--- config.mk ---
export PLATFORM = ihp-sg13g2
export DESIGN_NAME = fetch_unit
export DESIGN_NICKNAME = d
export VERILOG_FILES = /design/src/rtl/arm_pkg.sv /design/src/rtl/instr_decode.sv /design/src/rtl/fetch_unit.sv
export SDC_FILE = /design/constraint.sdc
export NUM_CORES = 1
export LEC_CHECK = 0
export BUFFER_PORTS_ARGS = -buffer_cell sg13g2_buf_2
export CORE_MARGIN = 35
export CORE_UTILIZATION = 44
export CTS_BUF_LIST = sg13g2_buf_8
export DETAILED_ROUTE_END_ITERATION = 6
export PLACE_DENSITY_LB_ADDON = 0.15
export SLEW_MARGIN = 20
export SYNTH_ARGS = -nofsm -noshare
export SYNTH_HDL_FRONTEND = slang
export SYNTH_SLANG_ARGS = --single-unit
--- constraint.sdc ---
create_clock -name clk -period 1.6 [get_ports clk]
set_clock_uncertainty 0.2 [all_clocks]
set_input_delay 0.08 -clock clk [delete_from_list [all_inputs] [get_ports clk]]
set_output_delay 0.08 -clock clk [all_outputs]
set_load 0.005 [all_outputs]
--- src/rtl/arm_pkg.sv ---
// Shared definitions for the fetch/decode front end: opcodes, instruction
// field positions, condition codes and the fetch state encoding.
package arm_pkg;

  localparam logic [6:0] OP_NOP   = 7'h00;
  localparam logic [6:0] OP_HLT   = 7'h01;
  localparam logic [6:0] OP_ADD   = 7'h08;
  localparam logic [6:0] OP_SUB   = 7'h09;
  localparam logic [6:0] OP_AND   = 7'h0A;
  localparam logic [6:0] OP_ORR   = 7'h0B;
  localparam logic [6:0] OP_EOR   = 7'h0C;
  localparam logic [6:0] OP_MOV_R = 7'h0D;
  localparam logic [6:0] OP_CMP   = 7'h0E;
  localparam logic [6:0] OP_MOV_I = 7'h10;

  localparam int COND_MSB = 31;
  localparam int COND_LSB = 28;
  localparam int OPC_MSB  = 27;
  localparam int OPC_LSB  = 21;
  localparam int SETF_BIT = 20;
  localparam int RN_MSB   = 19;
  localparam int RN_LSB   = 16;
  localparam int RD_MSB   = 15;
  localparam int RD_LSB   = 12;
  localparam int RS_MSB   = 11;
  localparam int RS_LSB   = 8;
  localparam int SH_MSB   = 7;
  localparam int SH_LSB   = 6;
  localparam int RM_MSB   = 3;
  localparam int RM_LSB   = 0;
  localparam int IMM_MSB  = 11;

  localparam logic [3:0] COND_EQ = 4'b0000;
  localparam logic [3:0] COND_NE = 4'b0001;
  localparam logic [3:0] COND_GE = 4'b1010;
  localparam logic [3:0] COND_LT = 4'b1011;
  localparam logic [3:0] COND_AL = 4'b1110;

  // Bit positions inside the 4-bit NZCV status vector.
  localparam int FLAG_N = 3;
  localparam int FLAG_Z = 2;
  localparam int FLAG_C = 1;
  localparam int FLAG_V = 0;

  typedef enum logic [1:0] {
    FS_IDLE  = 2'd0,
    FS_REQ   = 2'd1,
    FS_WAIT  = 2'd2,
    FS_VALID = 2'd3
  } fetch_state_e;

  function automatic logic is_hlt(input logic [31:0] word);
    return word[OPC_MSB:OPC_LSB] == OP_HLT;
  endfunction

endpackage

--- src/rtl/instr_decode.sv ---
// Combinational field extraction and condition evaluation for the word held
// in the instruction register.
module instr_decode
  import arm_pkg::*;
(
  input  logic [31:0] ir_i,
  input  logic [3:0]  nzcv_i,
  output logic [6:0]  opcode_o,
  output logic        set_flags_o,
  output logic [3:0]  rn_o,
  output logic [3:0]  rd_o,
  output logic [3:0]  rs_o,
  output logic [3:0]  rm_o,
  output logic [1:0]  shift_op_o,
  output logic [31:0] imm12_o,
  output logic        cond_pass_o
);

  logic unused_bits;

  assign opcode_o    = ir_i[OPC_MSB:OPC_LSB];
  assign set_flags_o = ir_i[SETF_BIT];
  assign rn_o        = ir_i[RN_MSB:RN_LSB];
  assign rd_o        = ir_i[RD_MSB:RD_LSB];
  assign rs_o        = ir_i[RS_MSB:RS_LSB];
  assign rm_o        = ir_i[RM_MSB:RM_LSB];
  assign shift_op_o  = ir_i[SH_MSB:SH_LSB];
  assign imm12_o     = {20'h0, ir_i[IMM_MSB:0]};

  // Bits [5:4] carry no field in this encoding and no condition looks at C.
  assign unused_bits = ^{ir_i[5:4], nzcv_i[FLAG_C]};

  always_comb begin
    // NOTE: default first so every path assigns cond_pass_o and no latch is inferred.
    cond_pass_o = 1'b0;
    case (ir_i[COND_MSB:COND_LSB])
      COND_EQ: cond_pass_o = nzcv_i[FLAG_Z];
      COND_NE: cond_pass_o = !nzcv_i[FLAG_Z];
      COND_GE: cond_pass_o = (nzcv_i[FLAG_N] == nzcv_i[FLAG_V]);
      COND_LT: cond_pass_o = (nzcv_i[FLAG_N] != nzcv_i[FLAG_V]);
      COND_AL: cond_pass_o = 1'b1;
      default: cond_pass_o = 1'b0;
    endcase
  end

endmodule

--- src/rtl/fetch_unit.sv ---
// Instruction fetch stage: PC, instruction register and a one-outstanding-read
// handshake to instruction memory, with redirect/squash and halt handling.
module fetch_unit
  import arm_pkg::*;
#(
  parameter int          ADDR_W   = 16,
  parameter logic [31:0] RESET_PC = 32'h0
) (
  input  logic              clk,
  input  logic              rst,
  input  logic              fetch_req,
  input  logic              load_pc,
  input  logic              clear_pc,
  input  logic [31:0]       pc_in,
  output logic              mem_rd_en,
  output logic [ADDR_W-1:0] mem_addr,
  input  logic [31:0]       mem_rdata,
  input  logic              mem_rvalid,
  input  logic [3:0]        status_nzcv,
  output logic [31:0]       pc,
  output logic              ir_valid,
  output logic [31:0]       ir,
  output logic [6:0]        opcode,
  output logic              set_flags,
  output logic [3:0]        rn,
  output logic [3:0]        rd,
  output logic [3:0]        rs,
  output logic [3:0]        rm,
  output logic [1:0]        shift_op,
  output logic [31:0]       imm12,
  output logic              cond_pass,
  output logic              halted,
  output logic              busy
);

  fetch_state_e state_q;
  logic [31:0]  pc_q;
  logic [31:0]  ir_q;
  logic         ir_valid_q;
  logic         halted_q;
  logic         pend_q;
  logic         squash_q;
  logic         mem_rd_en_q;
  logic         busy_q;

  logic         redirect;
  logic [31:0]  redirect_pc;
  logic [31:0]  pc_inc;
  logic         fetch_pending;
  logic         unused_pc_in;

  assign redirect      = clear_pc | load_pc;
  assign redirect_pc   = clear_pc ? RESET_PC : {pc_in[31:2], 2'b00};
  assign pc_inc        = pc_q + 32'd4;
  assign fetch_pending = fetch_req | pend_q;
  assign unused_pc_in  = ^pc_in[1:0];

  // NOTE: non-blocking assignments so every register samples pre-edge values.
  always_ff @(posedge clk or posedge rst) begin
    if (rst) begin
      state_q     <= FS_IDLE;
      pc_q        <= RESET_PC;
      ir_q        <= 32'h0;
      ir_valid_q  <= 1'b0;
      halted_q    <= 1'b0;
      pend_q      <= 1'b0;
      squash_q    <= 1'b0;
      mem_rd_en_q <= 1'b0;
      busy_q      <= 1'b0;
    end else begin
      if (redirect) pc_q <= redirect_pc;
      if (clear_pc) halted_q <= 1'b0;

      case (state_q)
        FS_IDLE, FS_VALID: begin
          // A redirect takes this cycle; a coincident request waits for the new PC.
          if (redirect) begin
            pend_q <= pend_q | fetch_req;
          end else if (fetch_pending && !halted_q) begin
            state_q     <= FS_REQ;
            pend_q      <= 1'b0;
            ir_valid_q  <= 1'b0;
            mem_rd_en_q <= 1'b1;
            busy_q      <= 1'b1;
          end
        end
        FS_REQ, FS_WAIT: begin
          mem_rd_en_q <= 1'b0;
          if (fetch_req) pend_q <= 1'b1;
          if (mem_rvalid) begin
            squash_q <= 1'b0;
            busy_q   <= 1'b0;
            if (squash_q || redirect) begin
              state_q <= FS_IDLE;
            end else begin
              state_q    <= FS_VALID;
              ir_q       <= mem_rdata;
              pc_q       <= pc_inc;
              ir_valid_q <= 1'b1;
              if (is_hlt(mem_rdata)) halted_q <= 1'b1;
            end
          end else begin
            state_q <= FS_WAIT;
            if (redirect) squash_q <= 1'b1;
          end
        end
        default: begin
          state_q     <= FS_IDLE;
          mem_rd_en_q <= 1'b0;
          busy_q      <= 1'b0;
        end
      endcase
    end
  end

  assign pc        = pc_q;
  assign ir        = ir_q;
  assign ir_valid  = ir_valid_q;
  assign halted    = halted_q;
  assign mem_rd_en = mem_rd_en_q;
  assign busy      = busy_q;
  assign mem_addr  = pc_q[ADDR_W+1:2];

  instr_decode u_decode (
    .ir_i        (ir_q),
    .nzcv_i      (status_nzcv),
    .opcode_o    (opcode),
    .set_flags_o (set_flags),
    .rn_o        (rn),
    .rd_o        (rd),
    .rs_o        (rs),
    .rm_o        (rm),
    .shift_op_o  (shift_op),
    .imm12_o     (imm12),
    .cond_pass_o (cond_pass)
  );

endmodule

==> impl_metrics.env, run 1 <==
export IMPL_timing_final_crit_period_ps=1501
export IMPL_multi_input_area_sq_um=3057
export IMPL_clkLatencyLatePin_ps=230
export IMPL_worst_path_most_repeated_cell="buf_2"
export IMPL_numCtsBuffers=17
export IMPL_synth_cell_types=28
export IMPL_grt_pass1_wl_um=32850
export IMPL_drv_fanout=1
export IMPL_status="finished with violations"
export IMPL_gp_congestion=0.6175
export IMPL_remaining_drc_errors=0
export IMPL_yosysWarnings=1
export IMPL_maxCapViolCount=0
export IMPL_initial_utilization_pct=45.54
export IMPL_cts_buffer_depth=2
export IMPL_path_delay_family="buffers and inverters"
export IMPL_final_cell_mix="buf_2 (202), dfrbpq_1 (72), dlygate4sd3_1 (67)"
export IMPL_timing_rr_start="pc[8]$_DFF_PP0_"
export IMPL_fin_crit_sh_pct=93.82
export IMPL_hpwlAfterDp_um=18330
export IMPL_layout_commonest_cell="buf_2"
export IMPL_num_rows=33
export IMPL_die_h_um=198.9
export IMPL_synth_xor_area_share_pct=6.356
export IMPL_synth_cells=431
export IMPL_die_w_um=198.9
export IMPL_critPathArrivalTime_ps=1400
export IMPL_ir_worst_vdd_uv=5937
export IMPL_whs_ps=73.31
export IMPL_drtIter0Drc=190
export IMPL_min_to="pc[1]$_DFFE_PP0P_"
export IMPL_r2r_slack_ps=110
export IMPL_hold_class="flop to flop"
export IMPL_synth_comb_area_leader="simple AND/OR/NAND/NOR gates"
export IMPL_clk_pin_slew_worst_paths_ps=30
export IMPL_cp_num_buf_inv=4
export IMPL_final_nets=766
export IMPL_wl_um=23340
export IMPL_fillerInstances=757
export IMPL_ctsRootBufferMaster="buf_8"
export IMPL_slew_violations=0
export IMPL_critPathKind="primary input to flop"
export IMPL_vias=3812
export IMPL_avgSynthCellArea_sq_um=16.96
export IMPL_p_leak_nw=440.0
export IMPL_clkSinkCount=72
export IMPL_path_cells="dlygate4sd3_1 -> buf_2 -> nor2_1 -> and3_1 -> buf_2 -> buf_2 -> mux2_1"
export IMPL_synthToLayoutAreaGrowth_pct=43.74
export IMPL_dr_pass1_iters=4
export IMPL_r2r_cells=7
export IMPL_wl_per_cell_um=33.43
export IMPL_yosys_area_share_simple_pct=14.90
export IMPL_synth_compound_area_share_pct=7.592
export IMPL_grt_max_degree=17
export IMPL_powerDensity_nw_per_um2=606.5
export IMPL_crit_path_max_fanout=8
export IMPL_dieArea_sq_um=39550
export IMPL_relSlewSlack_pct=89.78
export IMPL_numPortBuffers=193
export IMPL_first_global_vias=4032
export IMPL_insertedDiodeCount=0
export IMPL_synth_area_sq_um=7308
export IMPL_overflow=0
export IMPL_num_tap_cells=0
export IMPL_seq_area_frac_synth_pct=48.26
export IMPL_hold_depth=1
export IMPL_antenna_found_initial=0
export IMPL_cp_slowest_cell="dlygate4sd3_1"
export IMPL_final_setup_tns_ps=0
export IMPL_cts_tree="done"
export IMPL_ant_nets=0
export IMPL_crit_path_start_kind="primary input"
export IMPL_r2r_end="pc[15]$_DFF_PP0_"
export IMPL_muxShareOfSynthArea_pct=12.69
export IMPL_final_seq_area_sq_um=3527
export IMPL_hp_start="pc[1]$_DFFE_PP0P_"
export IMPL_cts_max_level=4
export IMPL_viasPerCell=5.461
export IMPL_end_kind="flop"
export IMPL_setup_viol=0
export IMPL_max_freq_mhz=666.2
export IMPL_critPathMaxStageDelay_ps=380
export IMPL_track_usage_pct=7.653
export IMPL_cp_required_ps=1500
export IMPL_violations="max-fanout violations"
export IMPL_tightest_slew_ps=256.2
export IMPL_ys_ff_latch=72
export IMPL_drive_above_1_share_pct=32.66
export IMPL_fp_coreArea_sq_um=16050
export IMPL_hold_viol=0
export IMPL_ios=217
==> worst register-to-register path, stage by stage (launching register included) <==
cell      delay [ps]
dfrbpq_1         240
nand4_1          140
buf_1            160
nor4_2           200
buf_1            130
nand3_1           90
xor2_1           120
o21ai_1           90
==> cells in the mapped netlist <==
cell,number,share of area (%)
tielo,1,0.099
xnor2_1,15,3.0
nand3b_1,8,1.4
a21o_1,3,0.52
nand2_1,30,3.0
nand4_1,14,2.1
mux2_1,50,12
a22oi_1,10,1.5
a21oi_1,8,0.99
buf_1,84,8.3
inv_1,7,0.52
nand3_1,10,1.2
xor2_1,17,3.4
and2_1,4,0.50
nor4_2,3,0.89
o21ai_1,37,4.6
nor2_1,15,1.5
buf_2,10,1.2
nand2b_1,2,0.25
or2_1,8,0.99
dfrbpq_1,72,48
nor4_1,8,1.2
nor3_1,2,0.25
nor2_2,1,0.15
mux2_2,1,0.27
or4_1,1,0.20
nor2b_1,9,1.1
and3_1,1,0.17
==> logic make-up after synthesis <==
logic type      Yosys count
compound gates           58
simple gates            116
xor+xnor                 32
other cells               1
flops                    72
mux                      51
buf+inv                 101
==> routing by layer <==
metal   vias to the layer above  track usage, %  wire (um)
Metal1                     1976               -          -
Metal5                        -               0         13
Metal3                       47           13.15      11280
Metal4                        5               0        181
Metal2                     1784           17.92      11860
==> where the power goes <==
part	total (mW)	internal [mW]	switching [mW]
Clock	1.28	0.787	0.489
Sequential	3.42	3.13	0.294
Combinational	1.67	0.941	0.731
Total	6.37	4.86	1.51
==> worst max-delay path by stage <==
stage                                from            endpoint  slack (ps)  cells after the start
after detailed placement  pc[8]$_DFF_PP0_    pc[16]$_DFF_PP0_          80                      6
after global placement    pc[8]$_DFF_PP0_    pc[16]$_DFF_PP0_          80                      6
final                             load_pc  ir[17]$_DFFE_PP0P_         100                      7
after global routing      pc[8]$_DFF_PP0_    pc[15]$_DFF_PP0_         -20                      7
after CTS                 pc[8]$_DFF_PP0_    pc[20]$_DFF_PP0_          60                      6
after floorplan           pc[7]$_DFF_PP0_    pc[16]$_DFF_PP0_         190                      5
==> repair_timing <==
action,in CTS,in global routing
setup buffers,0,3
hold buffers,67,0
hold endpoints to repair,70,0
resized for setup,0,3
endpoints found under the setup margin,0,5
==> per-stage QoR <==
stage,utilization (%),power (mW),std cells,cell area (sq um),setup WS (ps)
3_3_place_gp,55.60,4.948,603,8921,77.00
2_1_floorplan,-,4.089,450,7448,194.9
4_1_cts,65.19,6.388,695,10460,63.86
3_5_place_dp,55.60,4.987,603,8921,79.27
6_report,65.47,6.371,698,10510,98.88
5_1_grt,65.47,6.678,698,10510,-15.58
==> layout make-up <==
cell class / count / area share, %
Clock inverter: 8 / 0.4145
Multi-Input combinational cell: 257 / 29.10
Inverter: 7 / 0.3800
Tie cell: 20 / 1.382
Timing Repair Buffer: 317 / 31.33
Sequential cell: 72 / 33.58
Clock buffer: 17 / 3.817
==> registers in the layout, summed over array words and instances (netlist names) <==
| name | cells |
|---|---|
| pc | 32 |
| pend_q | 1 |
| busy | 1 |
| squash_q | 1 |
| ir | 32 |
| ir_valid | 1 |
| state_q | 2 |
| halted | 1 |
| mem_rd_en | 1 |
Note: power is estimated with default switching activity, not from simulation.
==> run 2: changes to the inputs <==
--- a/config.mk
+++ b/config.mk
@@ -5,11 +5,13 @@
 export SDC_FILE = /design/constraint.sdc
 export NUM_CORES = 1
 export LEC_CHECK = 0
+export ABC_CLOCK_PERIOD_IN_PS = 1600
 export BUFFER_PORTS_ARGS = -buffer_cell sg13g2_buf_2
 export CORE_MARGIN = 35
 export CORE_UTILIZATION = 44
 export CTS_BUF_LIST = sg13g2_buf_8
 export DETAILED_ROUTE_END_ITERATION = 6
+export HOLD_SLACK_MARGIN = 0.12
 export PLACE_DENSITY_LB_ADDON = 0.15
 export SLEW_MARGIN = 20
 export SYNTH_ARGS = -nofsm -noshare
==> run 2 against run 1 <==
The run still ends with max-fanout violations unresolved. Combinational power grew 5%. Sequential cell count is the same. Final cell count grew 1.3%. Sequential power is essentially flat. Via count grew 0.84%. First-iteration DRC count grew 1.1%. Highest routed layer unchanged.
==> impl_metrics.env, run 2 (synthesis gave the netlist of run 1 again) <==
export IMPL_ir_worst_vdd_uv=5933
export IMPL_antenna_found_initial=0
export IMPL_numCtsBuffers=17
export IMPL_powerDensity_nw_per_um2=605.6
export IMPL_initial_utilization_pct=45.54
export IMPL_num_tap_cells=0
export IMPL_grt_pass1_wl_um=33260
export IMPL_cts_buffer_depth=2
export IMPL_violations="max-fanout violations"
export IMPL_r2r_end="pc[15]$_DFF_PP0_"
export IMPL_slew_violations=0
export IMPL_die_h_um=198.9
export IMPL_hpwlAfterDp_um=18330
export IMPL_path_delay_family="buffers and inverters"
export IMPL_min_to="ir[4]$_DFFE_PP0P_"
export IMPL_metal2_length_um=11930
export IMPL_hold_viol=0
export IMPL_viasPerCell=5.437
export IMPL_numPortBuffers=193
export IMPL_drv_fanout=1
export IMPL_timing_rr_start="pc[8]$_DFF_PP0_"
export IMPL_critPathKind="primary input to flop"
export IMPL_wl_metal3_um=11310
export IMPL_remaining_drc_errors=0
export IMPL_status="finished with violations"
export IMPL_path_cells="dlygate4sd3_1 -> buf_2 -> nor2b_1 -> nand3_1 -> buf_2 -> dlygate4sd3_1 -> a21oi_1"
export IMPL_ctsRootBufferMaster="buf_8"
export IMPL_critPathArrivalTime_ps=1450
export IMPL_dr_pass1_iters=4
export IMPL_clkSinkCount=72
export IMPL_num_rows=33
export IMPL_p_leak_nw=434.5
export IMPL_max_freq_mhz=644.9
export IMPL_die_w_um=198.9
export IMPL_synthToLayoutAreaGrowth_pct=45.75
export IMPL_wl_per_cell_um=33.26
export IMPL_cp_slowest_cell="dlygate4sd3_1"
export IMPL_r2r_slack_ps=110
export IMPL_clk_pin_slew_worst_paths_ps=30
export IMPL_end_kind="flop"
export IMPL_ios=217
export IMPL_first_global_vias=4090
export IMPL_stdcell_count=707
export IMPL_fin_crit_sh_pct=96.91
export IMPL_overflow=0
export IMPL_wl_um=23510
export IMPL_maxCapViolCount=0
export IMPL_clkLatencyLatePin_ps=230
export IMPL_hold_depth=1
export IMPL_crit_path_start_kind="primary input"
export IMPL_vias=3844
export IMPL_cts_tree="done"
export IMPL_ant_nets=0
export IMPL_insertedDiodeCount=0
export IMPL_cp_num_buf_inv=4
export IMPL_grt_max_degree=17
export IMPL_route_metal4_wl_um=268
export IMPL_tightest_slew_ps=247.5
export IMPL_dieArea_sq_um=39550
export IMPL_hp_start="ir[4]$_DFFE_PP0P_"
export IMPL_final_nets=775
export IMPL_gp_congestion=0.6175
export IMPL_dp_cells=603
export IMPL_r2r_cells=7
export IMPL_crit_path_max_fanout=4
export IMPL_setup_viol=0
export IMPL_final_cell_mix="buf_2 (202), dlygate4sd3_1 (76), dfrbpq_1 (72)"
export IMPL_power_mw=6.451
export IMPL_timing_final_crit_period_ps=1551
export IMPL_track_usage_pct=7.741
export IMPL_cts_max_level=4
export IMPL_relSlewSlack_pct=90.13
export IMPL_drive_above_1_share_pct=32.25
export IMPL_drtIter0Drc=192
export IMPL_fp_coreArea_sq_um=16050
export IMPL_layout_commonest_cell="buf_2"
export IMPL_hold_class="flop to flop"
export IMPL_critPathMaxStageDelay_ps=400
export IMPL_cp_required_ps=1500
[run 2: layer usage]
layer	global-route usage, %	vias to the layer above	share of wire (%)
Metal4	0	2	1.1
Metal3	13.20	47	48
Metal5	0	-	0.030
Metal2	18.26	1801	51
Metal1	-	1994	-
[run 2: repair_timing]
item / in CTS / in global routing
endpoints found under the setup margin: 0 / 6
endpoints found under the hold margin: 85 / 0
resized for setup: 0 / 3
setup buffers: 0 / 3
hold buffers: 76 / 0
[run 2: worst max-delay path by stage]
stage / from / end / slack [ps] / cells past startpoint
4_1_cts: pc[8]$_DFF_PP0_ / pc[20]$_DFF_PP0_ / 60 / 6
5_1_grt: pc[8]$_DFF_PP0_ / pc[15]$_DFF_PP0_ / -20 / 7
2_1_floorplan: pc[7]$_DFF_PP0_ / pc[16]$_DFF_PP0_ / 190 / 5
3_5_place_dp: pc[8]$_DFF_PP0_ / pc[16]$_DFF_PP0_ / 80 / 6
3_3_place_gp: pc[8]$_DFF_PP0_ / pc[16]$_DFF_PP0_ / 80 / 6
6_report: mem_rvalid / ir_valid$_DFFE_PP0P_ / 50 / 7
[run 2: stage by stage]
stage	instance area (sq um)	utilization, %	hold slack (ps)	TNS, ps	setup WS, ps
floorplan	7448	-	-48.35	0	194.9
global placement	8921	55.60	39.47	0	77.00
detailed placement	8921	55.60	44.52	0	79.27
CTS	10610	66.10	134.5	0	63.86
global route	10650	66.38	137.2	-22.66	-15.58
finish	10650	66.38	134.0	0	49.47
[run 2: layout make-up]
class	instances	area, sq um
multi-input cells	257	3057
fillers	744	5394
tie cells	20	145.2
inverters	7	39.92
clock inverters	8	43.55
flip-flops and latches	72	3527
clock buffers	17	401.0
repair buffers	326	3438
[run 2: where the power goes]
group	total [mW]	switching, mW	internal (mW)
clock network	1.27	0.485	0.786
logic	1.76	0.749	1.01
registers	3.42	0.291	3.13
